The PDK used here is IHP SG13G2 with a modified .lib file: the timing, capacitance and power values were changed, while the .lef, .gds and wire RC files are unchanged. All results below are for the modified .lib, and differ from what the original PDK gives.

==> src/rtl/logic_healthcare_system_controller_pkg.sv <==
// Shared severity type and sensor-level constants for the patient-monitoring
// warning controller.
package logic_healthcare_system_controller_pkg;

  typedef logic [2:0] severity_t;

  localparam severity_t WARN_NONE        = 3'd0;
  localparam severity_t WARN_TEMP        = 3'd1;
  localparam severity_t WARN_NERV_MILD   = 3'd2;
  localparam severity_t WARN_BLOOD       = 3'd3;
  localparam severity_t WARN_PRESSURE    = 3'd4;
  localparam severity_t WARN_NERV_MOD    = 3'd5;
  localparam severity_t WARN_FALL        = 3'd6;
  localparam severity_t WARN_NERV_SEVERE = 3'd7;

  localparam logic [1:0] NERV_NONE     = 2'd0;
  localparam logic [1:0] NERV_MILD     = 2'd1;
  localparam logic [1:0] NERV_MODERATE = 2'd2;
  localparam logic [1:0] NERV_SEVERE   = 2'd3;

endpackage

==> src/rtl/logic_healthcare_system_controller_abnormality_priority_encoder.sv <==
// Combinational strict-priority encoder: folds the sensor flags into a single
// candidate severity code, highest-priority match wins.
module abnormality_priority_encoder
  import logic_healthcare_system_controller_pkg::*;
(
  input  logic       presure_abn_i,
  input  logic       blood_abn_i,
  input  logic       fall_i,
  input  logic       temp_abn_i,
  input  logic [1:0] nerv_lvl_i,
  output logic [2:0] cand_o
);

  always_comb begin
    cand_o = WARN_NONE;
    if (nerv_lvl_i == NERV_SEVERE)        cand_o = WARN_NERV_SEVERE;
    else if (fall_i)                      cand_o = WARN_FALL;
    else if (nerv_lvl_i == NERV_MODERATE) cand_o = WARN_NERV_MOD;
    else if (presure_abn_i)               cand_o = WARN_PRESSURE;
    else if (blood_abn_i)                 cand_o = WARN_BLOOD;
    else if (nerv_lvl_i == NERV_MILD)     cand_o = WARN_NERV_MILD;
    else if (temp_abn_i)                  cand_o = WARN_TEMP;
  end

endmodule

==> src/rtl/logic_healthcare_system_controller.sv <==
// Warning severity register: escalates immediately, de-escalates only after a
// lower candidate has persisted for HOLD_CYCLES consecutive clocks.
module logic_healthcare_system_controller
  import logic_healthcare_system_controller_pkg::*;
#(
  parameter int HOLD_CYCLES = 2
) (
  input  logic       clock,
  input  logic       reset,
  input  logic       presureAbnormality,
  input  logic       bloodAbnormality,
  input  logic       fallDetected,
  input  logic       temperatureAbnormality,
  input  logic [1:0] nervousAbnormality,
  output logic [2:0] abnormaliryWarning
);

  localparam logic [3:0] HOLD_C = 4'(HOLD_CYCLES);

  severity_t  cand;
  severity_t  warn_q, warn_d;
  severity_t  pend_q, pend_d;
  logic [3:0] cnt_q, cnt_d;
  logic [3:0] cnt_nxt;

  abnormality_priority_encoder u_enc (
    .presure_abn_i (presureAbnormality),
    .blood_abn_i   (bloodAbnormality),
    .fall_i        (fallDetected),
    .temp_abn_i    (temperatureAbnormality),
    .nerv_lvl_i    (nervousAbnormality),
    .cand_o        (cand)
  );

  always_comb begin
    warn_d  = warn_q;
    pend_d  = pend_q;
    cnt_d   = cnt_q;
    cnt_nxt = cnt_q;
    if (cand > warn_q) begin
      warn_d = cand;
      cnt_d  = 4'd0;
    end else if (cand == warn_q) begin
      cnt_d = 4'd0;
    end else begin
      // A different lower code restarts the hold with that code as the target.
      if (cand != pend_q) begin
        pend_d  = cand;
        cnt_nxt = 4'd1;
      end else if (cnt_q >= HOLD_C) begin
        cnt_nxt = HOLD_C;
      end else begin
        cnt_nxt = cnt_q + 4'd1;
      end
      if (cnt_nxt >= HOLD_C) begin
        warn_d = pend_d;
        cnt_d  = 4'd0;
      end else begin
        cnt_d = cnt_nxt;
      end
    end
  end

  always_ff @(posedge clock) begin
    if (reset) begin
      warn_q <= WARN_NONE;
      pend_q <= WARN_NONE;
      cnt_q  <= 4'd0;
    end else begin
      warn_q <= warn_d;
      pend_q <= pend_d;
      cnt_q  <= cnt_d;
    end
  end

  assign abnormaliryWarning = warn_q;

endmodule

==> config.mk <==
export PLATFORM = ihp-sg13g2
export DESIGN_NAME = logic_healthcare_system_controller
export DESIGN_NICKNAME = d
export VERILOG_FILES = /design/src/rtl/logic_healthcare_system_controller_pkg.sv /design/src/rtl/logic_healthcare_system_controller_abnormality_priority_encoder.sv /design/src/rtl/logic_healthcare_system_controller.sv
export SDC_FILE = /design/constraint.sdc
export NUM_CORES = 1
export LEC_CHECK = 0
export BUFFER_PORTS_ARGS = -buffer_cell sg13g2_buf_2
export CORE_AREA = 17 17 80 83
export CTS_BUF_LIST = sg13g2_buf_8 sg13g2_buf_16
export DETAILED_ROUTE_END_ITERATION = 8
export DIE_AREA = 0 0 97 100
export LIB_FILES = /design/modified/sg13g2_stdcell_typ_1p20V_25C.lib
export PLACE_DENSITY = 0.54
export REMOVE_ABC_BUFFERS = 1
export SYNTH_ARGS = -nofsm -noshare
export SYNTH_HDL_FRONTEND = slang
export SYNTH_SLANG_ARGS = --single-unit
==> constraint.sdc <==
create_clock -name clock -period 1.1 [get_ports clock]
set_input_delay 0.055 -clock clock [delete_from_list [all_inputs] [get_ports clock]]
set_output_delay 0.055 -clock clock [all_outputs]
set_load 0.02 [all_outputs]
==> ihp-sg13g2_excerpts/config.mk <==
# Excerpt of ihp-sg13g2/config.mk
# A value set with ?= is a default, which the design's own settings replace.
export DONT_USE_CELLS += \
sg13g2_lgcp_1 \
sg13g2_sighold \
sg13g2_slgcp_1 \
sg13g2_dfrbp_2
export MIN_ROUTING_LAYER    ?= Metal2
export MAX_ROUTING_LAYER    ?= Metal5
==> ihp-sg13g2_excerpts/tech.lef <==
# Excerpt of ihp-sg13g2/lef/sg13g2_tech.lef
LAYER Metal1
  TYPE ROUTING ;
  DIRECTION HORIZONTAL ;
  PITCH 0.42 ;
  WIDTH 0.16 ;
END Metal1
LAYER Metal2
  TYPE ROUTING ;
  DIRECTION VERTICAL ;
  PITCH 0.48 ;
  WIDTH 0.20 ;
END Metal2
LAYER Metal3
  TYPE ROUTING ;
  DIRECTION HORIZONTAL ;
  PITCH 0.42 ;
  WIDTH 0.20 ;
END Metal3
LAYER Metal4
  TYPE ROUTING ;
  DIRECTION VERTICAL ;
  PITCH 0.48 ;
  WIDTH 0.20 ;
END Metal4
LAYER Metal5
  TYPE ROUTING ;
  DIRECTION HORIZONTAL ;
  PITCH 0.42 ;
  WIDTH 0.20 ;
END Metal5
# Excerpt of ihp-sg13g2/lef/sg13g2_stdcell.lef
SITE CoreSite
  CLASS CORE ;
  SIZE 0.48 BY 3.78 ;
END CoreSite
==> ihp-sg13g2_excerpts/setRC.tcl <==
# Excerpt of ihp-sg13g2/setRC.tcl
# kohm/um and pF/um, for estimates until the routed wires are extracted.
set_layer_rc -layer Metal2 -resistance 2.53519E-03 -capacitance 1.69121E-04
set_layer_rc -layer Metal3 -resistance 1.54329E-03 -capacitance 1.82832E-04
set_layer_rc -layer Metal4 -resistance 6.31424E-04 -capacitance 1.66454E-04
set_layer_rc -layer Metal5 -resistance 6.84051E-04 -capacitance 8.57431E-05
set_wire_rc -signal -resistance 2.07259E-03 -capacitance 1.73072E-04
set_wire_rc -clock -resistance 2.48603E-03 -capacitance 1.44812E-04
==> ihp-sg13g2_excerpts/modified/cells.lib <==
/* modified .lib (not the original values) */
/* An excerpt, not the whole library; the values are the modified ones that the flow read. Cells:
   for some kinds of gate, the type with the most total area after synthesis (run 1). Some cells of
   the worst setup path after synthesis (run 1) are included. Some of that path's arcs have their
   delay table, with only the index points near the path's slews and loads. Where several tables fit
   an arc's edges, the slowest sets its delay; tables that set no delay on this path are left out.
   The other tables are samples, cut to their first index points. Other cells, attributes and tables
   are omitted. */
/* /design/modified/sg13g2_stdcell_typ_1p20V_25C.lib (modified) */
library (sg13g2_stdcell_typ_1p20V_25C) {
  delay_model : table_lookup;
  capacitive_load_unit (1,pf);
  leakage_power_unit : "1pW";
  time_unit : "1ns";
  voltage_unit : "1V";
  nom_voltage : 1.2;
  power_lut_template (POWER_7x7ds1) {
    variable_1 : input_transition_time;
    variable_2 : total_output_net_capacitance;
  }
  lu_table_template (TIMING_DELAY_7x7ds1) {
    variable_1 : input_net_transition;
    variable_2 : total_output_net_capacitance;
  }
  power_lut_template (passive_POWER_7x1ds1) {
    variable_1 : input_transition_time;
  }
  cell (sg13g2_a21oi_1) {
    area : 9.072;
    cell_leakage_power : 295.351;
    pin (Y) {
      direction : "output";
      function : "!((A1*A2)+B1)";
      internal_power () {
        related_pin : "B1";
        rise_power (POWER_7x7ds1) {
          index_1 ("0.0186, 0.0966");
          index_2 ("0.001, 0.0234");
          values ( \
            "0.00169768, 0.0020364", \
            "0.00165268, 0.00184801" \
          );
        }
      }
    }
    pin (A1) {
      direction : "input";
      capacitance : 0.00253169;
      rise_capacitance : 0.00250817;
      fall_capacitance : 0.00255521;
    }
    pin (A2) {
      direction : "input";
      capacitance : 0.00256157;
      rise_capacitance : 0.00260049;
      fall_capacitance : 0.00252265;
    }
    pin (B1) {
      direction : "input";
      capacitance : 0.00241776;
      rise_capacitance : 0.00247699;
      fall_capacitance : 0.00235854;
    }
  }
  cell (sg13g2_a221oi_1) {
    area : 14.5152;
    pin (Y) {
      direction : "output";
      function : "!((A1*A2)+(B1*B2)+C1)";
      timing () {
        related_pin : "C1";
        timing_sense : negative_unate;
        timing_type : combinational;
        when : "(A1 * !A2 * !B1 * !B2)";
        cell_fall (TIMING_DELAY_7x7ds1) {
          index_1 ("0.174, 0.3294");
          index_2 ("0.001, 0.0234, 0.039");
          values ( \
            "0.0817288, 0.202591, 0.258716", \
            "0.104484, 0.270344, 0.341846" \
          );
        }
      }
    }
    pin (A1) {
      direction : "input";
      capacitance : 0.0024919;
      rise_capacitance : 0.00247065;
      fall_capacitance : 0.00251315;
    }
    pin (A2) {
      direction : "input";
      capacitance : 0.00252207;
      rise_capacitance : 0.00256264;
      fall_capacitance : 0.00248152;
    }
    pin (B1) {
      direction : "input";
      capacitance : 0.00245661;
      rise_capacitance : 0.00244962;
      fall_capacitance : 0.00246359;
    }
    pin (B2) {
      direction : "input";
      capacitance : 0.0025373;
      rise_capacitance : 0.00259161;
      fall_capacitance : 0.00248299;
    }
    pin (C1) {
      direction : "input";
      capacitance : 0.00239896;
      rise_capacitance : 0.00246403;
      fall_capacitance : 0.00233388;
    }
  }
  cell (sg13g2_buf_4) {
    area : 14.5152;
    cell_leakage_power : 664.587;
    pin (X) {
      direction : "output";
      function : "A";
      timing () {
        related_pin : "A";
        timing_sense : positive_unate;
        timing_type : combinational;
        cell_rise (TIMING_DELAY_7x7ds1) {
          index_1 ("0.0186, 0.0966, 0.174");
          index_2 ("0.001, 0.0936");
          values ( \
            "0.0786576, 0.162584", \
            "0.124944, 0.210183", \
            "0.157697, 0.245681" \
          );
        }
      }
    }
    pin (A) {
      direction : "input";
      capacitance : 0.00310981;
      rise_capacitance : 0.00324173;
      fall_capacitance : 0.00297789;
    }
  }
  cell (sg13g2_dfrbpq_1) {
    area : 48.9888;
    cell_leakage_power : 791.3;
    pin (Q) {
      direction : "output";
      function : "IQ";
      timing () {
        related_pin : "CLK";
        timing_sense : non_unate;
        timing_type : rising_edge;
        cell_rise (TIMING_DELAY_7x7ds1) {
          index_1 ("0.0186, 0.0966");
          index_2 ("0.001, 0.0234, 0.039");
          values ( \
            "0.206332, 0.292454, 0.349631", \
            "0.255926, 0.342807, 0.400137" \
          );
        }
      }
    }
    pin (CLK) {
      direction : "input";
      capacitance : 0.00218805;
      rise_capacitance : 0.00234579;
      fall_capacitance : 0.00200402;
      internal_power () {
        rise_power (passive_POWER_7x1ds1) {
          index_1 ("0.0186, 0.0966");
          values ( \
            "0.0104945, 0.0101275" \
          );
        }
      }
    }
    pin (D) {
      direction : "input";
      capacitance : 0.0011215;
      rise_capacitance : 0.00111353;
      fall_capacitance : 0.00112948;
    }
    pin (RESET_B) {
      direction : "input";
      capacitance : 0.00401846;
      rise_capacitance : 0.00402631;
      fall_capacitance : 0.00401192;
    }
    ff (IQ,IQN) {
      clear : "RESET_B'";
      clocked_on : "CLK";
      next_state : "D";
    }
  }
  cell (sg13g2_inv_1) {
    area : 5.4432;
    cell_leakage_power : 83.1642;
    pin (Y) {
      direction : "output";
      function : "!(A)";
      timing () {
        related_pin : "A";
        timing_sense : negative_unate;
        timing_type : combinational;
        cell_rise (TIMING_DELAY_7x7ds1) {
          index_1 ("0.0186, 0.0966, 0.174");
          index_2 ("0.001, 0.0234");
          values ( \
            "0.0273511, 0.112913", \
            "0.0529784, 0.169414", \
            "0.0657809, 0.21417" \
          );
        }
      }
    }
    pin (A) {
      direction : "input";
      capacitance : 0.00252336;
      rise_capacitance : 0.0025689;
      fall_capacitance : 0.00247782;
    }
  }
  cell (sg13g2_mux2_1) {
    area : 18.144;
    cell_leakage_power : 541.946;
    pin (X) {
      direction : "output";
      function : "(!S*A0)+(S*A1)";
      timing () {
        related_pin : "S";
        timing_sense : negative_unate;
        timing_type : combinational;
        when : "(A0 * !A1)";
        cell_fall (TIMING_DELAY_7x7ds1) {
          index_1 ("0.0186, 0.0966, 0.174");
          index_2 ("0.001, 0.0234, 0.039");
          values ( \
            "0.131677, 0.19445, 0.22877", \
            "0.163392, 0.226097, 0.260534", \
            "0.183603, 0.246195, 0.280773" \
          );
        }
      }
    }
    pin (A0) {
      direction : "input";
      capacitance : 0.00216883;
      rise_capacitance : 0.00220195;
      fall_capacitance : 0.0021357;
    }
    pin (A1) {
      direction : "input";
      capacitance : 0.00225;
      rise_capacitance : 0.00228298;
      fall_capacitance : 0.00221701;
    }
    pin (S) {
      direction : "input";
      capacitance : 0.00393924;
      rise_capacitance : 0.00397534;
      fall_capacitance : 0.00390314;
    }
  }
  cell (sg13g2_nand2b_1) {
    area : 9.072;
    cell_leakage_power : 182.638;
    pin (Y) {
      direction : "output";
      function : "!(!A_N*B)";
      timing () {
        related_pin : "A_N";
        timing_sense : positive_unate;
        timing_type : combinational;
        cell_rise (TIMING_DELAY_7x7ds1) {
          index_1 ("0.0186, 0.0966");
          index_2 ("0.001, 0.0234");
          values ( \
            "0.0479227, 0.108158", \
            "0.0786058, 0.139366" \
          );
        }
      }
      internal_power () {
        related_pin : "B";
        rise_power (POWER_7x7ds1) {
          index_1 ("0.0186, 0.0966, 0.174");
          index_2 ("0.001, 0.0234, 0.039");
          values ( \
            "0.00183337, 0.00197078, 0.00194727", \
            "0.00170355, 0.00185241, 0.00187409", \
            "0.00182056, 0.00179826, 0.0018311" \
          );
        }
      }
    }
    pin (A_N) {
      direction : "input";
      capacitance : 0.00237671;
      rise_capacitance : 0.00240843;
      fall_capacitance : 0.002345;
    }
    pin (B) {
      direction : "input";
      capacitance : 0.00320689;
      rise_capacitance : 0.00333233;
      fall_capacitance : 0.00308146;
    }
  }
  cell (sg13g2_nor2_1) {
    area : 7.2576;
    cell_leakage_power : 145.945;
    pin (Y) {
      direction : "output";
      function : "!(A+B)";
      timing () {
        related_pin : "A";
        timing_sense : negative_unate;
        timing_type : combinational;
        cell_rise (TIMING_DELAY_7x7ds1) {
          index_1 ("0.0186, 0.0966, 0.174");
          index_2 ("0.001, 0.0234, 0.039");
          values ( \
            "0.0541128, 0.223063, 0.338878", \
            "0.0846377, 0.263212, 0.379416", \
            "0.101224, 0.298243, 0.41593" \
          );
        }
      }
    }
    pin (A) {
      direction : "input";
      capacitance : 0.00301027;
      rise_capacitance : 0.00298206;
      fall_capacitance : 0.00303849;
    }
    pin (B) {
      direction : "input";
      capacitance : 0.00288987;
      rise_capacitance : 0.00296284;
      fall_capacitance : 0.00281689;
    }
  }
  cell (sg13g2_o21ai_1) {
    area : 9.072;
    cell_leakage_power : 300.137;
    pin (Y) {
      direction : "output";
      function : "!((A1+A2)*B1)";
      timing () {
        related_pin : "A1";
        timing_sense : negative_unate;
        timing_type : combinational;
        cell_fall (TIMING_DELAY_7x7ds1) {
          index_1 ("0.0966, 0.174");
          index_2 ("0.001, 0.0234");
          values ( \
            "0.065891, 0.158899", \
            "0.0808974, 0.185668" \
          );
        }
      }
    }
    pin (A1) {
      direction : "input";
      capacitance : 0.0030344;
      rise_capacitance : 0.00311776;
      fall_capacitance : 0.00295103;
    }
    pin (A2) {
      direction : "input";
      capacitance : 0.00300654;
      rise_capacitance : 0.00317479;
      fall_capacitance : 0.00283829;
    }
    pin (B1) {
      direction : "input";
      capacitance : 0.00288867;
      rise_capacitance : 0.00296966;
      fall_capacitance : 0.00280768;
    }
  }
  cell (sg13g2_or3_1) {
    area : 12.7008;
    cell_leakage_power : 291.396;
    pin (X) {
      direction : "output";
      function : "(A+B+C)";
      timing () {
        related_pin : "A";
        timing_sense : positive_unate;
        timing_type : combinational;
        cell_rise (TIMING_DELAY_7x7ds1) {
          index_1 ("0.0186, 0.0966, 0.174");
          index_2 ("0.001, 0.0234");
          values ( \
            "0.0671387, 0.137485", \
            "0.10966, 0.180416", \
            "0.138569, 0.210461" \
          );
        }
      }
    }
    pin (A) {
      direction : "input";
      capacitance : 0.00246452;
      rise_capacitance : 0.00247457;
      fall_capacitance : 0.00245448;
    }
    pin (B) {
      direction : "input";
      capacitance : 0.00240125;
      rise_capacitance : 0.00243616;
      fall_capacitance : 0.00236634;
    }
    pin (C) {
      direction : "input";
      capacitance : 0.00228293;
      rise_capacitance : 0.00237442;
      fall_capacitance : 0.00219144;
    }
  }
  cell (sg13g2_tiehi) {
    area : 7.2576;
    cell_leakage_power : 105.1;
    pin (L_HI) {
      direction : "output";
      function : "1";
    }
  }
  cell (sg13g2_xor2_1) {
    area : 14.5152;
    cell_leakage_power : 234.718;
    pin (X) {
      direction : "output";
      function : "(A^B)";
      timing () {
        related_pin : "A";
        timing_sense : non_unate;
        timing_type : combinational;
        cell_rise (TIMING_DELAY_7x7ds1) {
          index_1 ("0.0186, 0.0966, 0.174");
          index_2 ("0.001, 0.0234, 0.039");
          values ( \
            "0.0540281, 0.175414, 0.25855", \
            "0.0803524, 0.205866, 0.289273", \
            "0.096462, 0.2315, 0.315605" \
          );
        }
      }
    }
    pin (A) {
      direction : "input";
      capacitance : 0.00453876;
      rise_capacitance : 0.00459278;
      fall_capacitance : 0.00448474;
    }
    pin (B) {
      direction : "input";
      capacitance : 0.00405713;
      rise_capacitance : 0.00412125;
      fall_capacitance : 0.00399302;
    }
  }
}
(results with the modified .lib)
# The excerpt's cells in the synthesized netlist (run 1)
[synth_cells_by_type]
columns = ["lib_cell", "count", "area_um2"]
rows = [
  ["dfrbpq_1", 8, 391.9],
  ["a21oi_1", 8, 72.6],
  ["nand2b_1", 7, 63.5],
  ["o21ai_1", 7, 63.5],
  ["mux2_1", 3, 54.4],
  ["nor2_1", 7, 50.8],
  ["a221oi_1", 3, 43.5],
  ["inv_1", 5, 27.2],
  ["or3_1", 2, 25.4],
  ["buf_4", 1, 14.5],
  ["xor2_1", 1, 14.5],
  ["tiehi", 1, 7.3],
  ["other types (11)", 20, 197.7],
  ["total", 73, 1026.9],
]

# Worst setup path after synthesis (run 1), arc by arc
# No wires, ideal clock.
[synth_path_start]
path_type = "flip-flop to flip-flop"
launch_clock_arrival_ns = 0.0000
[synth_path_arcs]
columns = ["lib_cell", "pins", "edges", "input_slew_ns", "load_cap_pF", "cell_delay_ns"]
rows = [
  ["dfrbpq_1", "CLK->Q", "rise->rise", 0.0000, 0.0306, 0.3070],
  ["a221oi_1", "C1->Y", "rise->fall", 0.1744, 0.0028, 0.0915],
  ["nor3_1", "C->Y", "fall->rise", 0.0891, 0.0056, 0.1543],
  ["o21ai_1", "A1->Y", "rise->fall", 0.1520, 0.0114, 0.1238],
  ["nor2_1", "A->Y", "fall->rise", 0.0880, 0.0080, 0.1364],
  ["mux2_1", "S->X", "rise->fall", 0.1279, 0.0011, 0.1719],
]
[synth_capture]
arrival_time_ns = 0.9848
required_ns = 0.9404
path_slack_ns = -0.0444

(results with the modified .lib)
==> flow_summary_export.csv, run 1 <==
group,metric,value,unit
clock_tree,clock_tree_from_tritoncts,"built",
job,cap_viol_max_count,0,
sta,final.setup.tns,0,ps
setup_path,cp_cell_sequence,"buf_16, nor2b_2, a22oi_1, or2_1, a221oi_1, buf_1, nand2b_1, a21oi_2",
placement,numPortBuffers,10,
grt,grt_pass1_wl,3484,um
yosys,synth-seq-cells,8,
yosys,synth.yosys.warnings,1,
drt,wire_per_inst,18.01,um
yosys,yosysTopAreaCellShare,38.16,%
drt,drt_pass_1_iters,4,
floorplanning,tapcell.inserted,0,
drt,route.antenna.remaining_nets,0,
floorplanning,design.die.area,9700,um2
sta,clock.fmax,0.9162,GHz
yosys,synth.lib_cells_used.distinct,23,
finish,insertedDiodeCount,0,
status,run_status,"finished clean",
grt,grt_util_all_layers,3.332,%
finish,postLayoutCoreUtil,42.60,%
floorplanning,rows,16,
setup_path,required_time_of_the_critical_path,1070,ps
placement,hpwlAfterDp,1791,um
clock_tree,cts.htree.levels,1,
floorplanning,chipWidth,97,um
setup_path,endpoint_of_the_lowest_slack_register_to_register_path,"abnormaliryWarning[2]",
setup_path,critical_path.max_fanout,3,
finish,finish.net_count,134,
drt,drt_iter0_markers,35,
hold_path,hold_path.startpoint,"reset",
finish,drive_gt1_share,30.65,%
sta,grt_setup_unrepaired,"true",
floorplanning,floorplan.initialDensity,27.21,%
yosys,syn-cell-area,1027,um2
yosys,synthDominantAreaCellType,"dfrbpq_1",
clock_tree,tritoncts_num_sinks,8,
yosys,ys_top_cells_by_area,"dfrbpq_1 38%, a21oi_1 7.1%, nand2b_1 6.2%, o21ai_1 6.2%, mux2_1 5.3%",
setup_path,worst_r2r_startpoint,"pend_q[1]",
finish,finalInstanceArea,1608,um2
power_and_ir_drop,design_power_total,0.8066,mW
setup_path,slowest_stage,"a221oi_1",
power_and_ir_drop,power.static_leakage,259.6,nW
setup_path,endpoint_kind,"flop",
setup_path,reg2reg_depth,5,
placement,gp_congestion,0.4602,
clock_tree,clk_pin_slew,20,ps
finish,fill_cells,255,
sta,worst_slew_pin_slew,237.4,ps
setup_path,timing.reg2reg.setup_slack,9,ps
clock_tree,insertion_delay,130,ps
clock_tree,cts-buffers-inserted,3,
floorplanning,die_h,100,um
yosys,synth.yosys.seq_area_share,38.16,%
power_and_ir_drop,power_per_cell_area,501.7,nW/um2
grt,grt_remaining_overflow,0,
clock_tree,clockRootBuffer,"buf_8",
sta,worst_slack,8.564,ps
setup_path,crit_path_start_kind,"primary input",
sta,whs,112.6,ps
sta,finalSetupViolations,0,
sta,timing.final.crit_share,99.22,%
setup_path,timing_worst_setup_path_type,"in2reg",
drt,route.vias.total,613,
hold_path,hold_end,"abnormaliryWarning[2]",
finish,finalNonFillerCells,124,
placement,placedInstanceArea,1366,um2
clock_tree,clock_path_buffers,2,
finish,synthToLayoutAreaGrowth,56.54,%
clock_tree,cts_hold_repair.buffers,0,
hold_path,worstHoldPathCells,2,
sta,finalCriticalPeriod,1091,ps
yosys,cells_after_synthesis,73,
sta,final_hold_violations,0,
sta,final-max-slew-violation-count,0,
sta,max_slew_margin,90.53,%
placement,dp_worst_setup_slack,-193.5,ps
placement,post-place-cells,118,
sta,drv_fanout,0,
floorplanning,core_region_area,3774,um2
sta,timing.clock.skew,1.765,ps
grt,grt_start_max_net_pins,6,
drt,viasPerCell,4.944,
yosys,post_synthesis_mean_instance_area,14.07,um2
grt,grt_pass1_vias,605,
drt,drcViolationCount,0,
power_and_ir_drop,max-vdd-ir-drop,4.488,mV
setup_path,cp_slowest_stage_delay,260,ps
floorplanning,top_level_ports,11,
hold_path,hold_crit_path_type,"in2reg",
setup_path,timing.critical_path.arrival,1060,ps
drt,postRouteWirelength,2233,um
grt,antenna_found_initial,0,
routing by layer:
metal	wire, um	GRT usage, %	vias up	part of all wire (%)
Metal3	759	4.406	6	34
Metal2	1448	9.750	254	65
Metal5	0	0	-	0
Metal4	25	0	0	1.1
Metal1	-	-	353	-
cell type report:
class,instances,area [um2],share of cell area [%]
inverters,5,29.03,1.806
tie cells,9,65.32,4.063
clock buffers,3,70.76,4.402
repair buffers,42,413.7,25.73
flip-flops and latches,8,391.9,24.38
multi-input cells,57,636.9,39.62
synthesized netlist by cell type (all sizes together):
| cell type | number |
|---|---|
| inv | 5 |
| or3 | 2 |
| nor2 | 8 |
| tiehi | 1 |
| o21ai | 7 |
| a22oi | 1 |
| or2 | 4 |
| a221oi | 3 |
| tielo | 1 |
| mux2 | 3 |
| a21oi | 8 |
| nor2b | 4 |
| buf | 1 |
| xor2 | 1 |
| nand2b | 7 |
| dfrbpq | 8 |
| nor3 | 4 |
| nand2 | 4 |
| or4 | 1 |
worst max-delay path by stage:
stage,start,endpoint,slack [ps]
floorplan,abnormaliryWarning[1],abnormaliryWarning[1],-40
global placement,fallDetected,pend_q[2],-200
detailed placement,fallDetected,abnormaliryWarning[1],-190
CTS,presureAbnormality,abnormaliryWarning[1],0.4
global route,presureAbnormality,abnormaliryWarning[2],-80
finish,presureAbnormality,abnormaliryWarning[2],9
power by group:
group          internal (mW)  switching, mW
registers              0.395        0.00712
logic                 0.0855         0.0722
clock network          0.176         0.0710
critical path: cells and delay by family:
| family | cells | cell delay (ps) |
|---|---|---|
| AOI/OAI and AO/OA | 3 | 460 |
| buffers and inverters | 2 | 200 |
| and+or+nand+nor | 3 | 360 |
state kept, by name, summed over array words and instances, names as in the netlist:
signal / count
abnormaliryWarning: 3
pend_q: 3
cnt_q: 2
cell families (layout without fill, tap and decap cells):
group	after synthesis	count (layout)	synth area share (%)
AOI/OAI and AO/OA	19	19	18.55
xor gates and xnor gates	1	1	1.413
buffers and inverters	6	50	4.064
DFF	8	8	38.16
muxes	3	3	5.301
other	2	9	1.413
and+or+nand+nor	34	34	31.10
repair_timing:
action,in CTS,in global routing
pin swaps,5,6
gates resized for setup,5,18
setup buffers,2,1
endpoints found under the setup margin,3,7
placed cells by master (no fill, tap or decap), types with 2 or more instances in the layout:
master / instances
nor2_1: 4
nor2_2: 4
dfrbpq_1: 8
mux2_1: 3
or2_1: 2
buf_8: 6
a221oi_1: 3
nor3_2: 3
a21oi_2: 4
nand2b_1: 7
nand2_2: 2
tiehi: 8
nor2b_1: 2
o21ai_1: 7
nand2_1: 2
nor2b_2: 2
a21oi_1: 4
buf_2: 12
buf_1: 26
or2_2: 2
inv_1: 4
or3_1: 2
Note: power is estimated with default switching activity, not from simulation.
==> run 2, diff against run 1 <==
BUFFER_PORTS_ARGS = default   (was -buffer_cell sg13g2_buf_2)
DONT_BUFFER_PORTS = 1   (was default)
PLACE_DENSITY = 0.51   (was 0.54)
(results with the modified .lib)
==> flow_summary_export.csv, run 2 (synthesized netlist as in run 1, its figures left out) <==
group,metric,value,unit
sta,timing.clock.skew,0.08284,ps
clock_tree,clk_pin_slew,20,ps
power_and_ir_drop,intPower,0.6307,mW
drt,metal2Wirelength,1140,um
floorplanning,die_h,100,um
drt,drt_pass_1_iters,2,
hold_path,hold_crit_path_type,"in2reg",
grt,grt_remaining_overflow,0,
placement,placedInstanceArea,1212,um2
floorplanning,floorplan.initialDensity,27.21,%
clock_tree,clock_tree_from_tritoncts,"built",
drt,metal4_wire_length,0,um
placement,dp_worst_setup_slack,-39.94,ps
hold_path,hold_path.startpoint,"reset",
floorplanning,tapcell.inserted,0,
power_and_ir_drop,power.sequential.fraction,52.5,%
floorplanning,rows,16,
drt,postRouteWirelength,1983,um
clock_tree,clock_path_buffers,2,
placement,gp_congestion,0.4569,
finish,finalInstanceArea,1334,um2
setup_path,crit_path_start_kind,"flop",
power_and_ir_drop,switching_share,17.43,%
power_and_ir_drop,total_switching_power,0.1332,mW
sta,final-max-slew-violation-count,0,
finish,synthToLayoutAreaGrowth,29.86,%
finish,most-common-layout-cells,"16 x buf_1, 8 x dfrbpq_1, 8 x tiehi, 7 x nand2b_1, 7 x o21ai_1",
sta,final_hold_violations,0,
power_and_ir_drop,power_per_cell_area,573.0,nW/um2
placement,numPortBuffers,0,
finish,finalNonFillerCells,103,
sta,worst_slew_pin_slew,261.6,ps
power_and_ir_drop,pwr-share-clk,32.6,%
grt,grt_pass1_wl,3369,um
drt,viasPerCell,5.359,
finish,postLayoutCoreUtil,35.34,%
status,run_status,"finished clean",
power_and_ir_drop,max-vdd-ir-drop,4.520,mV
floorplanning,design.die.area,9700,um2
sta,finalCriticalPeriod,1083,ps
power_and_ir_drop,power.static_leakage,286.2,nW
floorplanning,core_region_area,3774,um2
drt,route.vias.total,552,
grt,antenna_found_initial,0,
setup_path,critical_path.max_fanout,3,
setup_path,timing.critical_path.arrival,1060,ps
clock_tree,insertion_delay,130,ps
setup_path,reg2reg_depth,6,
clock_tree,cts-buffers-inserted,3,
drt,wire_per_inst,19.25,um
setup_path,cp-startpoint,"abnormaliryWarning[1]",
finish,insertedDiodeCount,0,
sta,drv_fanout,0,
drt,route.antenna.remaining_nets,0,
drt,drcViolationCount,0,
power_and_ir_drop,power.share.combinational,15.0,%
sta,grt_setup_unrepaired,"true",
placement,hpwlAfterDp,1582,um
floorplanning,chipWidth,97,um
grt,grt_util_all_layers,3.276,%
clock_tree,tritoncts_num_sinks,8,
finish,mostFrequentLayoutCell,"buf_1",
setup_path,endpoint_kind,"flop",
sta,finalSetupViolations,0,
drt,drt_iter0_markers,13,
clock_tree,cts.htree.levels,1,
hold_path,worstHoldPathCells,1,
grt,grt_start_max_net_pins,8,
sta,timing.final.crit_share,98.43,%
setup_path,worst_r2r_startpoint,"abnormaliryWarning[1]",
setup_path,timing_worst_setup_path_type,"reg2reg",
clock_tree,postCtsSetupBuffers,0,
power_and_ir_drop,design_power_total,0.7642,mW
clock_tree,clockRootBuffer,"buf_8",
placement,post-place-cells,99,
sta,clock.fmax,0.9236,GHz
grt,grt_pass1_vias,585,
setup_path,required_time_of_the_critical_path,1070,ps
finish,finish.net_count,113,
finish,drive_gt1_share,17.48,%
sta,max_slew_margin,89.57,%
job,cap_viol_max_count,0,
floorplanning,top_level_ports,11,
sta,worst_slack,17.26,ps
drt,dr_wl_metal3,842,um
-- run 2: cell count changes in the layout (fill, tap and decap cells not counted), sizes merged --
| cell | delta |
|---|---|
| buf | -22 |
| dlygate4sd3 | +1 |
-- run 2: metal layers --
layer,global-route usage [%],share of wire (%),vias up
Metal3,5.583,42,2
Metal2,7.832,57,239
Metal1,-,-,311
Metal4,0,0,0
Metal5,0,0,-
-- run 2: worst paths after layout --
kind	slack (ps)	endpoint
max	20	pend_q[0]
min	2	cnt_q[0]
max reg2reg	20	pend_q[0]
min reg2reg	460	pend_q[0]
-- run 2: worst max-delay path: stages (launching register included) --
cell      delay (ps)
dfrbpq_1         230
a221oi_1         160
nor3_2           120
o21ai_1          140
buf_2            140
nand2b_1          70
a21oi_2           60
-- run 2: layout make-up --
class | instances | area (um2)
multi-input combinational | 57 | 604.2
timing repair buffer | 21 | 174.2
fill | 253 | 2440
inverter | 5 | 27.22
tie | 9 | 65.32
sequential | 8 | 391.9
clock buffer | 3 | 70.76
-- run 2: what timing repair did --
item | 4_1_cts | 5_1_grt
setup endpoints to repair | 2 | 7
hold buffers | 1 | 0
resized for setup | 1 | 7
pin swaps | 0 | 3
endpoints found under the hold margin | 3 | 0
-- run 2: stage by stage --
step	hold WS, ps	setup TNS [ps]
after floorplan	123.7	-88.82
after detailed placement	132.7	-138.2
after global routing	7.266	-319.9
final	1.518	0
after CTS	7.265	0
after global placement	133.3	-163.2
-- run 2: power groups by stage --
stage | registers (mW) | logic (mW) | clock network, mW
after global placement | 0.404 | 0.105 | 0
final | 0.401 | 0.114 | 0.249
after floorplan | 0.411 | 0.0663 | 0
after global routing | 0.403 | 0.128 | 0.268
after CTS | 0.401 | 0.109 | 0.254
after detailed placement | 0.404 | 0.104 | 0
